==> src/rtl/uart_pkg.sv <==
// Shared UART definitions: line-state FSM encoding and framing constants.
// The transmitter and the receiver both import this package.
package uart_pkg;

  localparam int   DATA_BITS            = 8;
  localparam int   FRAME_BITS           = 10;
  localparam int   DEFAULT_CLKS_PER_BIT = 5208;
  localparam logic LINE_IDLE            = 1'b1;

  typedef enum logic [1:0] {
    IDLE  = 2'd0,
    START = 2'd1,
    DATA  = 2'd2,
    STOP  = 2'd3
  } uart_state_e;

endpackage

==> src/rtl/uart_tx_if.sv <==
// Byte handshake between a producing client and the UART transmitter.
interface uart_tx_if;
  import uart_pkg::*;

  logic [DATA_BITS-1:0] data;
  logic                 valid;
  logic                 ready;

  modport master (output data, output valid, input ready);
  modport slave  (input data, input valid, output ready);

endinterface

==> src/rtl/uart_bit_timer.sv <==
// Bit-period counter: counts 0..CLKS_PER_BIT-1 while enabled and flags the terminal count.
// Shared by the UART transmitter and receiver.
module uart_bit_timer
  import uart_pkg::*;
#(
  parameter int CLKS_PER_BIT = DEFAULT_CLKS_PER_BIT
) (
  input  logic clk,
  input  logic reset,
  input  logic clear,
  input  logic enable,
  output logic tick
);

  localparam int CNT_W = (CLKS_PER_BIT > 1) ? $clog2(CLKS_PER_BIT) : 1;
  localparam logic [CNT_W-1:0] TERMINAL = CNT_W'(CLKS_PER_BIT - 1);

  logic [CNT_W-1:0] count;

  assign tick = enable && (count == TERMINAL);

  // Restarting at terminal count keeps every bit exactly CLKS_PER_BIT long.
  always_ff @(posedge clk or posedge reset) begin
    if (reset) begin
      count <= '0;
    end else if (clear || tick) begin
      count <= '0;
    end else if (enable) begin
      count <= count + CNT_W'(1);
    end
  end

endmodule

==> src/rtl/uart_tx.sv <==
// UART transmitter: one byte per valid/ready handshake, sent as an 8N1 frame on tx.
// tx and done are registered so the pin never sees combinational glitches.
module uart_tx
  import uart_pkg::*;
#(
  parameter int CLKS_PER_BIT = DEFAULT_CLKS_PER_BIT
) (
  input  logic     clk,
  input  logic     reset,
  uart_tx_if.slave bus,
  output logic     tx,
  output logic     done
);

  localparam int IDX_W = $clog2(DATA_BITS);
  localparam logic [IDX_W-1:0] LAST_IDX = IDX_W'(DATA_BITS - 1);

  uart_state_e          state, state_next;
  logic [DATA_BITS-1:0] shift_reg, shift_next;
  logic [IDX_W-1:0]     bit_idx, idx_next;
  logic                 tx_next;
  logic                 done_next;
  logic                 timer_clear;
  logic                 timer_en;
  logic                 tick;

  uart_bit_timer #(
    .CLKS_PER_BIT(CLKS_PER_BIT)
  ) u_bit_timer (
    .clk    (clk),
    .reset  (reset),
    .clear  (timer_clear),
    .enable (timer_en),
    .tick   (tick)
  );

  assign bus.ready   = (state == IDLE);
  assign timer_en    = (state != IDLE);
  assign timer_clear = (state == IDLE);

  always_comb begin
    state_next = state;
    shift_next = shift_reg;
    idx_next   = bit_idx;
    done_next  = 1'b0;
    unique case (state)
      IDLE: begin
        if (bus.valid) begin
          shift_next = bus.data;
          idx_next   = '0;
          state_next = START;
        end
      end
      START: begin
        if (tick) state_next = DATA;
      end
      DATA: begin
        if (tick) begin
          shift_next = {1'b0, shift_reg[DATA_BITS-1:1]};
          idx_next   = bit_idx + IDX_W'(1);
          if (bit_idx == LAST_IDX) state_next = STOP;
        end
      end
      STOP: begin
        if (tick) begin
          state_next = IDLE;
          done_next  = 1'b1;
        end
      end
      default: state_next = IDLE;
    endcase
  end

  // Line level is derived from the state being entered so it changes on the same edge.
  always_comb begin
    tx_next = LINE_IDLE;
    unique case (state_next)
      IDLE:    tx_next = LINE_IDLE;
      START:   tx_next = 1'b0;
      DATA:    tx_next = shift_next[0];
      STOP:    tx_next = 1'b1;
      default: tx_next = LINE_IDLE;
    endcase
  end

  always_ff @(posedge clk or posedge reset) begin
    if (reset) begin
      state   <= IDLE;
      bit_idx <= '0;
      tx      <= LINE_IDLE;
      done    <= 1'b0;
    end else begin
      state   <= state_next;
      bit_idx <= idx_next;
      tx      <= tx_next;
      done    <= done_next;
    end
  end

  // Payload only matters once loaded on a handshake, so it carries no reset.
  always_ff @(posedge clk) begin
    shift_reg <= shift_next;
  end

endmodule
==> src/flat_wrapper.sv <==
// flat-port wrapper written by rule: the top's interface ports become plain ports
module uart_tx_flat import uart_pkg::*;
#(
  parameter int CLKS_PER_BIT = DEFAULT_CLKS_PER_BIT
)
  (clk, reset, tx, done, bus_data, bus_valid, bus_ready);
  uart_tx_if bus_i ();
  input  logic clk;
  input  logic reset;
  output logic tx;
  output logic done;
  input wire logic [$bits(bus_i.data)-1:0] bus_data;
  input wire logic [$bits(bus_i.valid)-1:0] bus_valid;
  output wire logic [$bits(bus_i.ready)-1:0] bus_ready;
  assign bus_i.data = bus_data;
  assign bus_i.valid = bus_valid;
  assign bus_ready = bus_i.ready;
  uart_tx #(.CLKS_PER_BIT(CLKS_PER_BIT)) u_core (.clk(clk), .reset(reset), .bus(bus_i), .tx(tx), .done(done));
endmodule
==> config.mk <==
export PLATFORM = asap7
export DESIGN_NAME = uart_tx_flat
export DESIGN_NICKNAME = d
export VERILOG_FILES = /design/src/rtl/uart_pkg.sv /design/src/rtl/uart_tx_if.sv /design/src/rtl/uart_bit_timer.sv /design/src/rtl/uart_tx.sv /design/src/flat_wrapper.sv
export SDC_FILE = /design/constraint.sdc
export NUM_CORES = 1
export LEC_CHECK = 0
export BUFFER_PORTS_ARGS = -buffer_cell BUFx3_ASAP7_75t_R
export CAP_MARGIN = 20
export CELL_PAD_IN_SITES_DETAIL_PLACEMENT = 1
export CELL_PAD_IN_SITES_GLOBAL_PLACEMENT = 1
export CORE_MARGIN = 1.2
export CORE_UTILIZATION = 47
export CORNER = BC
export DETAILED_ROUTE_END_ITERATION = 12
export GPL_TIMING_DRIVEN = 0
export PLACE_DENSITY_LB_ADDON = 0.1
export SLEW_MARGIN = 0
export SYNTH_ARGS = -nofsm -noshare
export SYNTH_HDL_FRONTEND = slang
export SYNTH_SLANG_ARGS = --single-unit
==> constraint.sdc <==
# times in ps, capacitances in fF
create_clock -name clk -period 280 [get_ports clk]
set_clock_uncertainty 5 [all_clocks]
set_input_delay 28 -clock clk [delete_from_list [all_inputs] [get_ports clk]]
set_output_delay 28 -clock clk [all_outputs]
set_load 0.5 [all_outputs]
* Word-level counts from Yosys, hierarchy flattened
Cells that the tools add are included.
Word-level totals: logic and storage cells 45, input port bits 11, output and inout port bits 3, register bits after elaboration 28
Operators by class: add/subtract/negate cells 2, reductions and logical operators 9, equal/unequal tests 10, muxes and demuxes 17
Operators by type and width (count):
- $mux 13 | 2
- $mux 8 | 2
- $pmux 8 s2 | 1
- $add 13x1->13 const B | 1
- $eq 13x13->1 const B | 1
- $mux 2 | 5
- $eq 2x2->1 const B | 4
- $pmux 2 s4 | 1
- $mux 3 | 2
- $pmux 3 s2 | 1
- $reduce_bool 2->1 | 3
- $eq 2x1->1 const B | 2
- $logic_not 2->1 | 2
- $ne 2x2->1 const B | 2
- $add 3x1->3 const B | 1
- $eq 3x3->1 const B | 1
- $pmux 1 s3 | 1
- $reduce_and 3->1 | 1
- $mux 1 | 2
- $reduce_or 2->1 | 1
- $logic_and 1x1->1 | 1
- $logic_or 1x1->1 | 1

* Depth between registers and ports, before layout
Gate-level depths: netlist of run 1.
depth after elaboration 7, depth in mapped cells 7

* Hierarchy
Synthesis of run 1 repeated with hierarchy kept, for this count alone.
Unflattened totals: cell total of the unflattened synthesis 157, area, all modules 21.783 µm²
By module, submodules not included:
- uart_bit_timer | sequential area each 4.928 µm², area each 11.052 µm², times used 1, cells each 78
- uart_tx | sequential area each 4.986 µm², area each 10.731 µm², times used 1, cells each 79

* Least setup slack after synthesis of run 1
OpenSTA, ideal clock, no wires.
path kind reg2reg, start register u_core.u_bit_timer.count[0], end register u_core.u_bit_timer.count[12], path buffers 0, cell stages (with the launch flop) 7, arrival time 211.5 ps, path slack 49.0 ps, setup time 14.6 ps, cell sequence DFFASRHQNx1 -> OR5x1 -> OR4x2 -> OR3x2 -> OR3x2 -> XNOR2x1 -> AND2x4
Between the ends: longest elaborated chain between the ends 4, elaborated cells on any way between the ends 7, those cells by class add/sub (1); eq/ne (1); mux (2); reduce/logical (3)
Ends and longest elaborated chain:
- from (decl) | line uart_bit_timer.sv:18 | logic [CNT_W-1:0] count;
- from (signal assigned) | line uart_bit_timer.sv:29 | count <= count + CNT_W'(1);
- branches (longest 4 deep; another with $add 13x1->13)
Several ways; the timed one is not identified. The select of a mux whose other input is x is not followed. A chain may end at the register's enable or synchronous reset.

* Worst setup path in the final report of run 1
Same ends and word-level chain as after synthesis.

==> metrics.md, run 1 <==
| Metric | Value |
|---|---|
| Area Overhead vs Synth | 18.3% |
| Slew @ Worst Pin | between 100 and 150 ps |
| CP endpoint kind | flop |
| Vias/cell | a little over 6 |
| Final Cycle Share | between 80% and 90% |
| Max-cap violations | 0 |
| Clock Path Buffers | 2 |
| Synth Flop Type | DFFASRHQNx1 |
| Critical-path top delay cell | DFFASRHQNx1 |
| Setup violators final | 0 |
| Cell count along the critical path | 6 |
| Final hold slack | 0.798 ps |
| Core area | around 40 um2 |
| Peak VDD IR | between 0.005 and 0.006 V |
| Root buffer cell | BUFx2 |
| Max H-tree Level | 1 |
| Vias | 1385 |
| Per-cell routed wire length | between 1.5 and 2 um |
| Router iterations before antenna repair | 3 |
| Number of global-route vias before repair | 1359 |
| Final Critical Period | 247 ps |
| Crit path launch type | flop |
| Sequential share of the synthesized area | about half |
| Critical-path cell list | OR5x1 > OR4x2 > OR3x2 > OR3x2 > XNOR2x1 > AND2x4 |
| Min-delay worst type | input pin to flop |
| Largest net degree at the start of global routing | 21 |
| Top Ports | 14 |
| DR WL M3 | around 210 um |
| Buffers on Ports | 13 |
| FMAX | around 4000 MHz |
| Max FFs per register | 13 |
| Initial Utilization | around half |
| Synthesized area | about 20 um2 |
| Total Wirelength | about 380 um |
| Worst setup path startpoint | u_core.u_bit_timer.count[0]$_DFF_PP0_ |
| Top delay family on crit path | simple AND/OR/NAND/NOR gates |
| Power Density | 14100 nW/um2 |
| Post-Route Setup TNS | 0 ps |
| Fraction of layout cells with a size suffix above 1 | between 20% and 30% |
| HPWL Detailed | approximately 300 um |
| # rows | 23 |
| P_leak | about 12 nW |
| Final hold violation count | 0 |
| WP data arrival | around 270 ps |
| Routed Antenna Nets | 0 |
| M2 Wirelength | between 100 and 150 um |
| Congestion Overflow GR | 0 |
| Clock Pin Slew Worst Setup and Hold Paths | 36 ps |
| R2r setup slk | around 33 ps |
| Post-CTS Setup Inserts | 0 |
| FF-to-FF path depth | 6 |
| Syn. warnings | 1 |
| DIE HEIGHT | between 8 and 9 um |
| First-pass GRT wire length | around 660 um |
| Status | complete, no violations |
| FFs w/ async S/R, synth | a little under three quarters |
| Critical path class | flop to flop |
| GRT Util Overall | around 6.4% |
| Synth unique cells | 30 |
| Clk sinks | 28 |
| Mapped Cells | roughly 140 |
| Crit Path Max Fanout | 5 |
| R2r endpoint | u_core.u_bit_timer.count[12]$_DFF_PP0_ |
| Final nets | 191 |
| Reg2reg start | u_core.u_bit_timer.count[0]$_DFF_PP0_ |
| Wire length on M4 | ~17 um |
| Post-Syn Area per Cell | 0.143 um2 |
| Final core utilization | 59.7% |
| Die X-Extent | roughly 9.0 um |
| Die area | 80.6 um2 |
| Slew HR | around three fifths |
| CTS tree | built |
| CTS buffer count | 3 |
| Clock Latency Late Sink | between 30 and 40 ps |
| Yosys reg bits | 28 |
| N_diodes | 0 |
| Worst Path Required | a little over 300 ps |
| Crit path largest cell delay | between 60 and 70 ps |
| RD Place Congestion | approximately 0.5 |
| Pins Over Slew Limit | 0 |
| Critical Path End | u_core.u_bit_timer.count[12]$_DFF_PP0_ |
| Critical path buffer and inverter count | 0 |
| Unrepaired setup endpoints after global routing | false |
| Cell mode on critical path | OR3x2 |
| # DRC | 0 |
| Starting DRT DRC Count | 17 |
cell type report:
class,instances,area (um2)
sequential,28,9.91
clock buffer,4,0.335
tap,46,1.34
buffer,2,0.146
fill,287,16.2
multi-input combinational,86,9.13
inverter,25,1.09
timing repair buffer,14,1.21
tie,20,0.875
worst min-delay path by stage:
stage	from	to	slack, ps	cells past startpoint
3_5_place_dp	u_core.bit_idx[2]$_DFFE_PP0P_	u_core.bit_idx[2]$_DFFE_PP0P_	35	1
6_report	bus_valid	u_core.shift_reg[7]$_DFFE_PP_	0.8	2
3_3_place_gp	u_core.bit_idx[2]$_DFFE_PP0P_	u_core.bit_idx[2]$_DFFE_PP0P_	34	1
4_1_cts	bus_valid	u_core.shift_reg[7]$_DFFE_PP_	0.9	2
5_1_grt	bus_valid	u_core.shift_reg[7]$_DFFE_PP_	0.6	2
2_1_floorplan	bus_valid	u_core.shift_reg[7]$_DFFE_PP_	28	1
Yosys cell counts (2+ instances only):
cell type	n	area, um2
OA21x2	3	0.306
OAI21x1	3	0.350
OR3x1	7	0.612
XNOR2x2	2	0.321
OR5x1	3	0.350
INVx1	25	1.09
DFFHQNx1	8	2.33
AND5x1	2	0.233
AO22x1	6	0.787
OA211x2	2	0.233
AND3x1	14	1.22
AND2x2	4	0.350
DFFASRHQNx1	20	7.58
NOR2x1	3	0.262
OR3x2	2	0.204
OR2x4	3	0.350
BUFx2	2	0.146
AO21x1	10	0.875
OA22x2	3	0.437
NAND2x1	10	0.875
per-stage QoR:
step	cells	instance area, um2	worst slack, ps	power, mW
floorplan	161	21.2	49.0	0.259
global placement	220	23.6	41.6	0.271
detailed placement	220	23.6	39.9	0.274
CTS	225	24.0	33.4	0.340
global route	225	24.0	27.7	0.352
finish	225	24.0	32.6	0.339
power by group:
group	switching, mW	internal [mW]
Clock	0.0447	0.0233
Combinational	0.0430	0.0505
Sequential	0.0212	0.157
kinds of logic after synthesis:
logic type / after synthesis / share of synthesized area, %
AOI/OAI and AO/OA: 29 / 15.9
buffers and inverters: 27 / 6.10
other: 1 / 0.215
DFF: 28 / 48.8
and+or+nand+nor: 54 / 26.6
xor gates and xnor gates: 3 / 2.44
placed cells by master (no fill, tap or decap):
master | Yosys | final
AND2x2 | 4 | 4
AND2x4 | 1 | 1
AND3x1 | 14 | 14
AND5x1 | 2 | 2
AND5x2 | 1 | 1
AO21x1 | 10 | 10
AO22x1 | 6 | 6
AO32x1 | 1 | 1
AOI21x1 | 1 | 1
BUFx2 | 2 | 6
BUFx3 | 0 | 13
BUFx4f | 0 | 1
DFFASRHQNx1 | 20 | 20
DFFHQNx1 | 8 | 8
INVx1 | 25 | 25
NAND2x1 | 10 | 10
NAND3x1 | 1 | 1
NOR2x1 | 3 | 3
OA211x2 | 2 | 2
OA21x2 | 3 | 3
OA22x2 | 3 | 3
OAI21x1 | 3 | 3
OR2x4 | 3 | 3
OR3x1 | 7 | 7
OR3x2 | 2 | 2
OR3x4 | 1 | 1
OR4x1 | 1 | 1
OR4x2 | 1 | 1
OR5x1 | 3 | 3
TIEHIx1 | 1 | 20
XNOR2x1 | 1 | 1
XNOR2x2 | 2 | 2
worst register-to-register path: stages, from the launching register on:
cell         delay [ps]
DFFASRHQNx1          60
OR5x1                45
OR4x2                40
OR3x2                30
OR3x2                29
XNOR2x1              11
AND2x4               16
timing repair:
action                                 in CTS  in global routing
hold buffers                                1                  0
endpoints found under the hold margin       1                  0
resized for setup                           0                  0
metal layers:
| layer | track usage (%) | share of wire (%) | vias to the layer above |
|---|---|---|---|
| M7 | 0 | 0 | - |
| M6 | 0 | 0 | 0 |
| M5 | 1.09 | 2.3 | 0 |
| M4 | 1.51 | 4.4 | 11 |
| M3 | 13.6 | 54 | 52 |
| M2 | 14.4 | 39 | 784 |
| M1 | - | - | 538 |
(Power assumes the default switching activity.)
==> run 2, diff against run 1 <==
--- a/config.mk
+++ b/config.mk
@@ -14,7 +14,7 @@
 export CORNER = BC
 export DETAILED_ROUTE_END_ITERATION = 12
 export GPL_TIMING_DRIVEN = 0
-export PLACE_DENSITY_LB_ADDON = 0.1
+export PLACE_DENSITY = 0.82
 export SLEW_MARGIN = 0
 export SYNTH_ARGS = -nofsm -noshare
 export SYNTH_HDL_FRONTEND = slang
==> run 2 against run 1 <==
Effect of this change:
- register-to-register slack hardly changed
- utilization is 0.072 points higher
- critical endpoint unchanged
- sequential share of layout area is 0.050 points lower
- non-clock buffer count is 1 higher
- cell count is 0.44% higher
- critical path type unchanged
- first-iteration DRC count is 120% higher
- hold slack better by 4.8 ps
- combinational power is 2% higher
- sequential cell count stayed put
- die area stayed put
==> metrics.md, run 2 (synthesized netlist as in run 1, its figures left out) <==
| Metric | Value |
|---|---|
| Die X-Extent | 8.98 um (unchanged) |
| Peak VDD IR | 0.00457 V (-13%) |
| Crit Path Max Fanout | 5 (unchanged) |
| Setup violators final | 0 (unchanged) |
| FMAX | 4050 MHz (+0.20%) |
| Commonest cells after routing, fill and taps aside | INVx1, DFFASRHQNx1, TIEHIx1 |
| Final hold violation count | 0 (unchanged) |
| Unrepaired setup endpoints after global routing | false |
| Clk sinks | 28 (unchanged) |
| Top Ports | 14 (unchanged) |
| Seq pwr share | 52.8% (+0.4 points) |
| Most common cell after layout, fill and taps aside | INVx1 |
| CTS buffer count | 3 (unchanged) |
| Crit path launch type | flop |
| Comb pwr share | 28.2% (+0.6 points) |
| Largest net degree at the start of global routing | 21 (unchanged) |
| Total Wirelength | 374 um (-2.3%) |
| HPWL Detailed | 290 um (-1.5%) |
| Starting DRT DRC Count | 37 (+20) |
| Top delay family on crit path | simple AND/OR/NAND/NOR gates |
| R2r setup slk | 33 ps (about the same) |
| DP Area | 23.6 um2 (unchanged) |
| Critical-path cell list | OR5x1 > OR4x2 > OR3x2 > OR3x2 > XNOR2x1 > AND2x4 |
| P_int | 0.225 mW (-2.2%) |
| Final nets | 192 (+0.52%) |
| Root buffer cell | BUFx2 |
| Initial Utilization | 50.5% (unchanged) |
| Max FFs per register | 13 (unchanged) |
| Cell count along the critical path | 6 (unchanged) |
| Crit path largest cell delay | 61 ps (about the same) |
| P_leak | 12.0 nW (about the same) |
| Status | complete, no violations |
| Worst Path Required | 305 ps (+4 ps) |
| Core area | 40.2 um2 (unchanged) |
| Final core utilization | 59.8% (+0.072 points) |
| Area Overhead vs Synth | 18.4% |
| Die area | 80.6 um2 (unchanged) |
| Buffers on Ports | 13 (unchanged) |
| DIE HEIGHT | 8.98 um (unchanged) |
| Pins Over Slew Limit | 0 (unchanged) |
| Hold_buf cts | 2 (+1) |
| Tot Pwr | 0.337 mW (-0.64%) |
| Congestion Overflow GR | 0 (unchanged) |
| Clock Power Share | 19.0% (-1.1 points) |
| Post_cts resized | 0 (unchanged) |
| Number of global-route vias before repair | 1417 (+4.3%) |
| # rows | 23 (unchanged) |
| Critical path class | flop to flop |
| Routed Antenna Nets | 0 (unchanged) |
| Slew @ Worst Pin | 126 ps (+0.667 ps) |
| P_sw | 0.112 mW (+2.7%) |
| Max-cap violations | 0 (unchanged) |
| Post-Route Setup TNS | 0 ps (unchanged) |
| CP endpoint kind | flop |
| Slew HR | 60.7% (-0.21 points) |
| GRT Util Overall | 6.20% (-0.15 points) |
| Vias | 1404 (+1.4%) |
| FF-to-FF path depth | 6 (unchanged) |
| First-pass GRT wire length | 633 um (-3.7%) |
| Final Cycle Share | 88.2% (-0.18 points) |
| Final Critical Period | 247 ps (-0.491 ps) |
| Max H-tree Level | 1 (unchanged) |
| Critical-path top delay cell | DFFASRHQNx1 |
| Design area | 24.1 um2 (+0.12%) |
| Router iterations before antenna repair | 3 (unchanged) |
| Clock Path Buffers | 2 (unchanged) |
| # DRC | 0 (unchanged) |
| Fraction of layout cells with a size suffix above 1 | 24.4% (+0.42 points) |
| Sw frac | 33.2% (+1.1 points) |
| Critical path buffer and inverter count | 0 (unchanged) |
| CTS tree | built |
| Clock Pin Slew Worst Setup and Hold Paths | 36 ps (about the same) |
| Clock Latency Late Sink | 39 ps (about the same) |
| Cell mode on critical path | OR3x2 |
| RD Place Congestion | 0.479 (-5.5%) |
| Per-cell routed wire length | 1.65 um (-2.8%) |
| WP data arrival | 272 ps (+3 ps) |
| Vias/cell | 6.21 (+0.92%) |
| WHS Path Cells | 3 (+1) |
| N_diodes | 0 (unchanged) |
| Power Density | 14000 nW/um2 (-0.76%) |
| Post-CTS Setup Inserts | 0 (unchanged) |
| Min-delay worst type | input pin to flop |
## run 2: changes by cell type in the layout (fill, tap and decap cells not counted)
cell,previous run,this run
BUFx4f,1,0
INVx3,0,1
BUFx2,6,7
## run 2: final cells by class
class | instances | area, um2
buffer | 2 | 0.146
clock buffer | 3 | 0.219
clock inverter | 1 | 0.0729
fill | 298 | 16.2
inverter | 25 | 1.09
multi-input combinational | 86 | 9.13
sequential | 28 | 9.91
tap | 46 | 1.34
tie | 20 | 0.875
timing repair buffer | 15 | 1.28
## run 2: path summary, 6_finish.rpt
check | endpoint | startpoint
max in group asynchronous | u_core.tx$_DFF_PP1_ | reset
min reg2reg | u_core.bit_idx[2]$_DFFE_PP0P_ | u_core.bit_idx[2]$_DFFE_PP0P_
max | u_core.u_bit_timer.count[12]$_DFF_PP0_ | u_core.u_bit_timer.count[0]$_DFF_PP0_
min in group asynchronous | u_core.state[0]$_DFF_PP0_ | reset
min | u_core.shift_reg[2]$_DFFE_PP_ | bus_data[2]
max reg2reg | u_core.u_bit_timer.count[12]$_DFF_PP0_ | u_core.u_bit_timer.count[0]$_DFF_PP0_
## run 2: through the flow
stage | hold slack (ps) | cells | worst slack (ps)
after floorplan | 28.2 | 161 | 49.0
after global placement | 34.1 | 220 | 41.6
after detailed placement | 34.7 | 220 | 37.2
after CTS | 5.39 | 226 | 34.1
after global routing | 3.56 | 226 | 27.0
final | 5.59 | 226 | 33.1
## run 2: layer usage
layer | vias to the layer above | wire (um) | GRT usage [%]
M1 | 541 | - | -
M2 | 805 | 148 | 13.5
M3 | 46 | 187 | 12.6
M4 | 12 | 21 | 1.72
M5 | 0 | 16 | 2.44
M6 | 0 | 0 | 0
M7 | - | 0 | 0
## run 2: worst register-to-register path: cells and delay by family (launching register included)
kind             cells  stage delay [ps]
XOR/XNOR             1               11
AND/OR/NAND/NOR      5              161
flip-flops           1               61
## run 2: power groups by stage
stage	clock (mW)	combinational (mW)	sequential, mW
after floorplan	0	0.0801	0.179
after global placement	0	0.0897	0.181
after detailed placement	0	0.0928	0.182
after CTS	0.0654	0.0953	0.178
after global routing	0.0695	0.101	0.180
final	0.0642	0.0950	0.178
==> run 3, diff against run 2 <==
--- a/config.mk
+++ b/config.mk
@@ -6,12 +6,12 @@
 export NUM_CORES = 1
 export LEC_CHECK = 0
 export BUFFER_PORTS_ARGS = -buffer_cell BUFx3_ASAP7_75t_R
-export CAP_MARGIN = 20
 export CELL_PAD_IN_SITES_DETAIL_PLACEMENT = 1
 export CELL_PAD_IN_SITES_GLOBAL_PLACEMENT = 1
 export CORE_MARGIN = 1.2
 export CORE_UTILIZATION = 47
 export CORNER = BC
+export CTS_BUF_LIST = BUFx8_ASAP7_75t_R BUFx16f_ASAP7_75t_R
 export DETAILED_ROUTE_END_ITERATION = 12
 export GPL_TIMING_DRIVEN = 0
 export PLACE_DENSITY = 0.82
==> run 3 against run 2 <==
Effect of this change:
- first-iteration DRC count decreased by 30%
- register-to-register slack hardly changed
- global-route usage about the same
- sequential cell count did not move
- via count up 3.5%
- count of clock-buffer cells in the layout unchanged
- wire length up 1.6%
- power is 10% higher
- sequential share of layout area is 0.27 points lower
- utilization grew 0.40 points
- hold slack lost 5.5 ps
- non-clock buffer count decreased by 2
- critical path type unchanged
- critical endpoint unchanged
- highest routed layer unchanged
==> metrics.md, run 3 (synthesized netlist as in run 1, its figures left out) <==
| Metric | Value |
|---|---|
| Status | complete, no violations |
| # DRC | 0 (unchanged) |
| Vias | 1453 (+3.5%) |
| DP Worst Slack | 37.2 ps (unchanged) |
| Final nets | 190 (-1.0%) |
| FMAX | 4060 MHz (+0.30%) |
| Design area | 24.2 um2 (+0.67%) |
| N_diodes | 0 (unchanged) |
| Setup violators final | 0 (unchanged) |
| Vias/cell | 6.49 (+4.4%) |
| DIE HEIGHT | 8.98 um (unchanged) |
| Max FFs per register | 13 (unchanged) |
| CTS buffer count | 3 (unchanged) |
| Peak VDD IR | 0.00448 V (-2.1%) |
| Unrepaired setup endpoints after global routing | false |
| Hold_buf cts | 0 (-2) |
| DR WL M3 | 191 um (+2.1%) |
| Worst Path Required | 299 ps (-6 ps) |
| Layout Cells excl Fill | 224 (-0.88%) |
| Max-cap violations | 0 (unchanged) |
| Clk sinks | 28 (unchanged) |
| Setup ws final | 33.9 ps (+0.729 ps) |
| Largest net degree at the start of global routing | 21 (unchanged) |
| Final core utilization | 60.2% (+0.40 points) |
| Congestion Overflow GR | 0 (unchanged) |
| FILL cells | 296 (-0.67%) |
| Router iterations before antenna repair | 2 (-1) |
| HPWL Detailed | 290 um (unchanged) |
| Clock Latency Late Sink | 36 ps (-3 ps) |
| Routed Antenna Nets | 0 (unchanged) |
| Uppermost routed layer | M5 |
| Most common cell after layout, fill and taps aside | INVx1 |
| Critical-path top delay cell | DFFASRHQNx1 |
| Multi-input logic area | 9.13 um2 (unchanged) |
| P_leak | 12.2 nW (+2.0%) |
| Commonest cells after routing, fill and taps aside | INVx1, DFFASRHQNx1, TIEHIx1 |
| Clock Pin Slew Worst Setup and Hold Paths | 16 ps (-20 ps) |
| Buffers on Ports | 13 (unchanged) |
| Clock Path Buffers | 2 (unchanged) |
| Core area | 40.2 um2 (unchanged) |
| Placed Cells | 220 (unchanged) |
| Post-Route Setup TNS | 0 ps (unchanged) |
| DP Area | 23.6 um2 (unchanged) |
| Storage cell area | 9.91 um2 (unchanged) |
| Area Overhead vs Synth | 19.2% |
| Final Cycle Share | 87.9% (-0.26 points) |
| Die X-Extent | 8.98 um (unchanged) |
| First-pass GRT wire length | 633 um (unchanged) |
| GRT Util Overall | 6.16% (-0.037 points) |
| Critical-path cell list | OR5x1 > OR4x2 > OR3x2 > OR3x2 > XNOR2x1 > AND2x4 |
| CTS tree | built |
| Starting DRT DRC Count | 26 (-30%) |
| Crit path launch type | flop |
| Crit Path Max Fanout | 5 (unchanged) |
| Wire length on M4 | 26 um (+24%) |
| Slew @ Worst Pin | 125 ps (-0.361 ps) |
| WP data arrival | 265 ps (-7 ps) |
| Crit path largest cell delay | 57 ps (-5 ps) |
| Tot Pwr | 0.372 mW (+10%) |
| Number of global-route vias before repair | 1423 (+0.42%) |
| Max H-tree Level | 1 (unchanged) |
| Final Critical Period | 246 ps (-0.729 ps) |
| Root buffer cell | BUFx8 |
| M2 Wirelength | 144 um (-2.7%) |
| Total Wirelength | 380 um (+1.6%) |
| Initial Utilization | 50.5% (unchanged) |
| Power Density | 15400 nW/um2 (+9.7%) |
| Final hold violation count | 0 (unchanged) |
| Cell mode on critical path | OR3x2 |
| Top delay family on crit path | simple AND/OR/NAND/NOR gates |
| Slew HR | 60.8% (+0.11 points) |
| CP endpoint kind | flop |
| Die area | 80.6 um2 (unchanged) |
| Critical path buffer and inverter count | 0 (unchanged) |
| Post_cts resized | 0 (unchanged) |
| Pins Over Slew Limit | 0 (unchanged) |
| Per-cell routed wire length | 1.70 um (+2.5%) |
| Final hold slack | 0.112 ps (-5.48 ps) |
| Fraction of layout cells with a size suffix above 1 | 23.6% (-0.85 points) |
| RD Place Congestion | 0.479 (unchanged) |
| Post-CTS Setup Inserts | 0 (unchanged) |
| Top Ports | 14 (unchanged) |
| Min-delay worst type | input pin to flop |
| Critical path class | flop to flop |
| # rows | 23 (unchanged) |
[run 3: cell types whose count changed in the layout (fill, tap and decap cells not counted)]
cell	delta
BUFx2	-5
BUFx8	+3
[run 3: worst reg2reg max path: stages, from the launching register on]
cell and delay (ps):
DFFASRHQNx1 57, OR5x1 46, OR4x2 40, OR3x2 31
OR3x2 29, XNOR2x1 11, AND2x4 16
[run 3: path summary, 6_finish.rpt]
| path | slack, ps | cells past startpoint | endpoint | start |
|---|---|---|---|---|
| hold / removal | 0.1 | 2 | u_core.shift_reg[7]$_DFFE_PP_ | bus_data[7] |
| setup / recovery | 34 | 6 | u_core.u_bit_timer.count[12]$_DFF_PP0_ | u_core.u_bit_timer.count[0]$_DFF_PP0_ |
| max in group asynchronous | 209 | 2 | u_core.tx$_DFF_PP1_ | reset |
| setup reg to reg | 34 | 6 | u_core.u_bit_timer.count[12]$_DFF_PP0_ | u_core.u_bit_timer.count[0]$_DFF_PP0_ |
| min in group asynchronous | 14 | 2 | u_core.u_bit_timer.count[4]$_DFF_PP0_ | reset |
| hold reg to reg | 35 | 1 | u_core.bit_idx[2]$_DFFE_PP0P_ | u_core.bit_idx[2]$_DFFE_PP0P_ |
[run 3: area by class of cell]
cell class | count | area share (%)
tap | 46 | 5.54
clock buffer | 3 | 2.17
buffer | 2 | 0.602
timing repair buffer | 13 | 4.69
inverter | 25 | 4.51
sequential | 28 | 40.9
multi-input combinational | 86 | 37.7
clock inverter | 1 | 0.301
tie | 20 | 3.61
[run 3: per-layer routing]
layer  up-vias  global-route usage [%]
M1         537                       -
M2         843                    13.0
M3          59                    13.0
M4          14                    1.62
M5           0                    2.28
M6           0                       0
M7           -                       0
[run 3: power by group]
part	internal [mW]	leakage (nW)	switching, mW
Combinational	0.0502	8.39	0.0435
Sequential	0.157	3.34	0.0215
Clock	0.0508	0.506	0.0491
Total	0.258	12.2	0.114
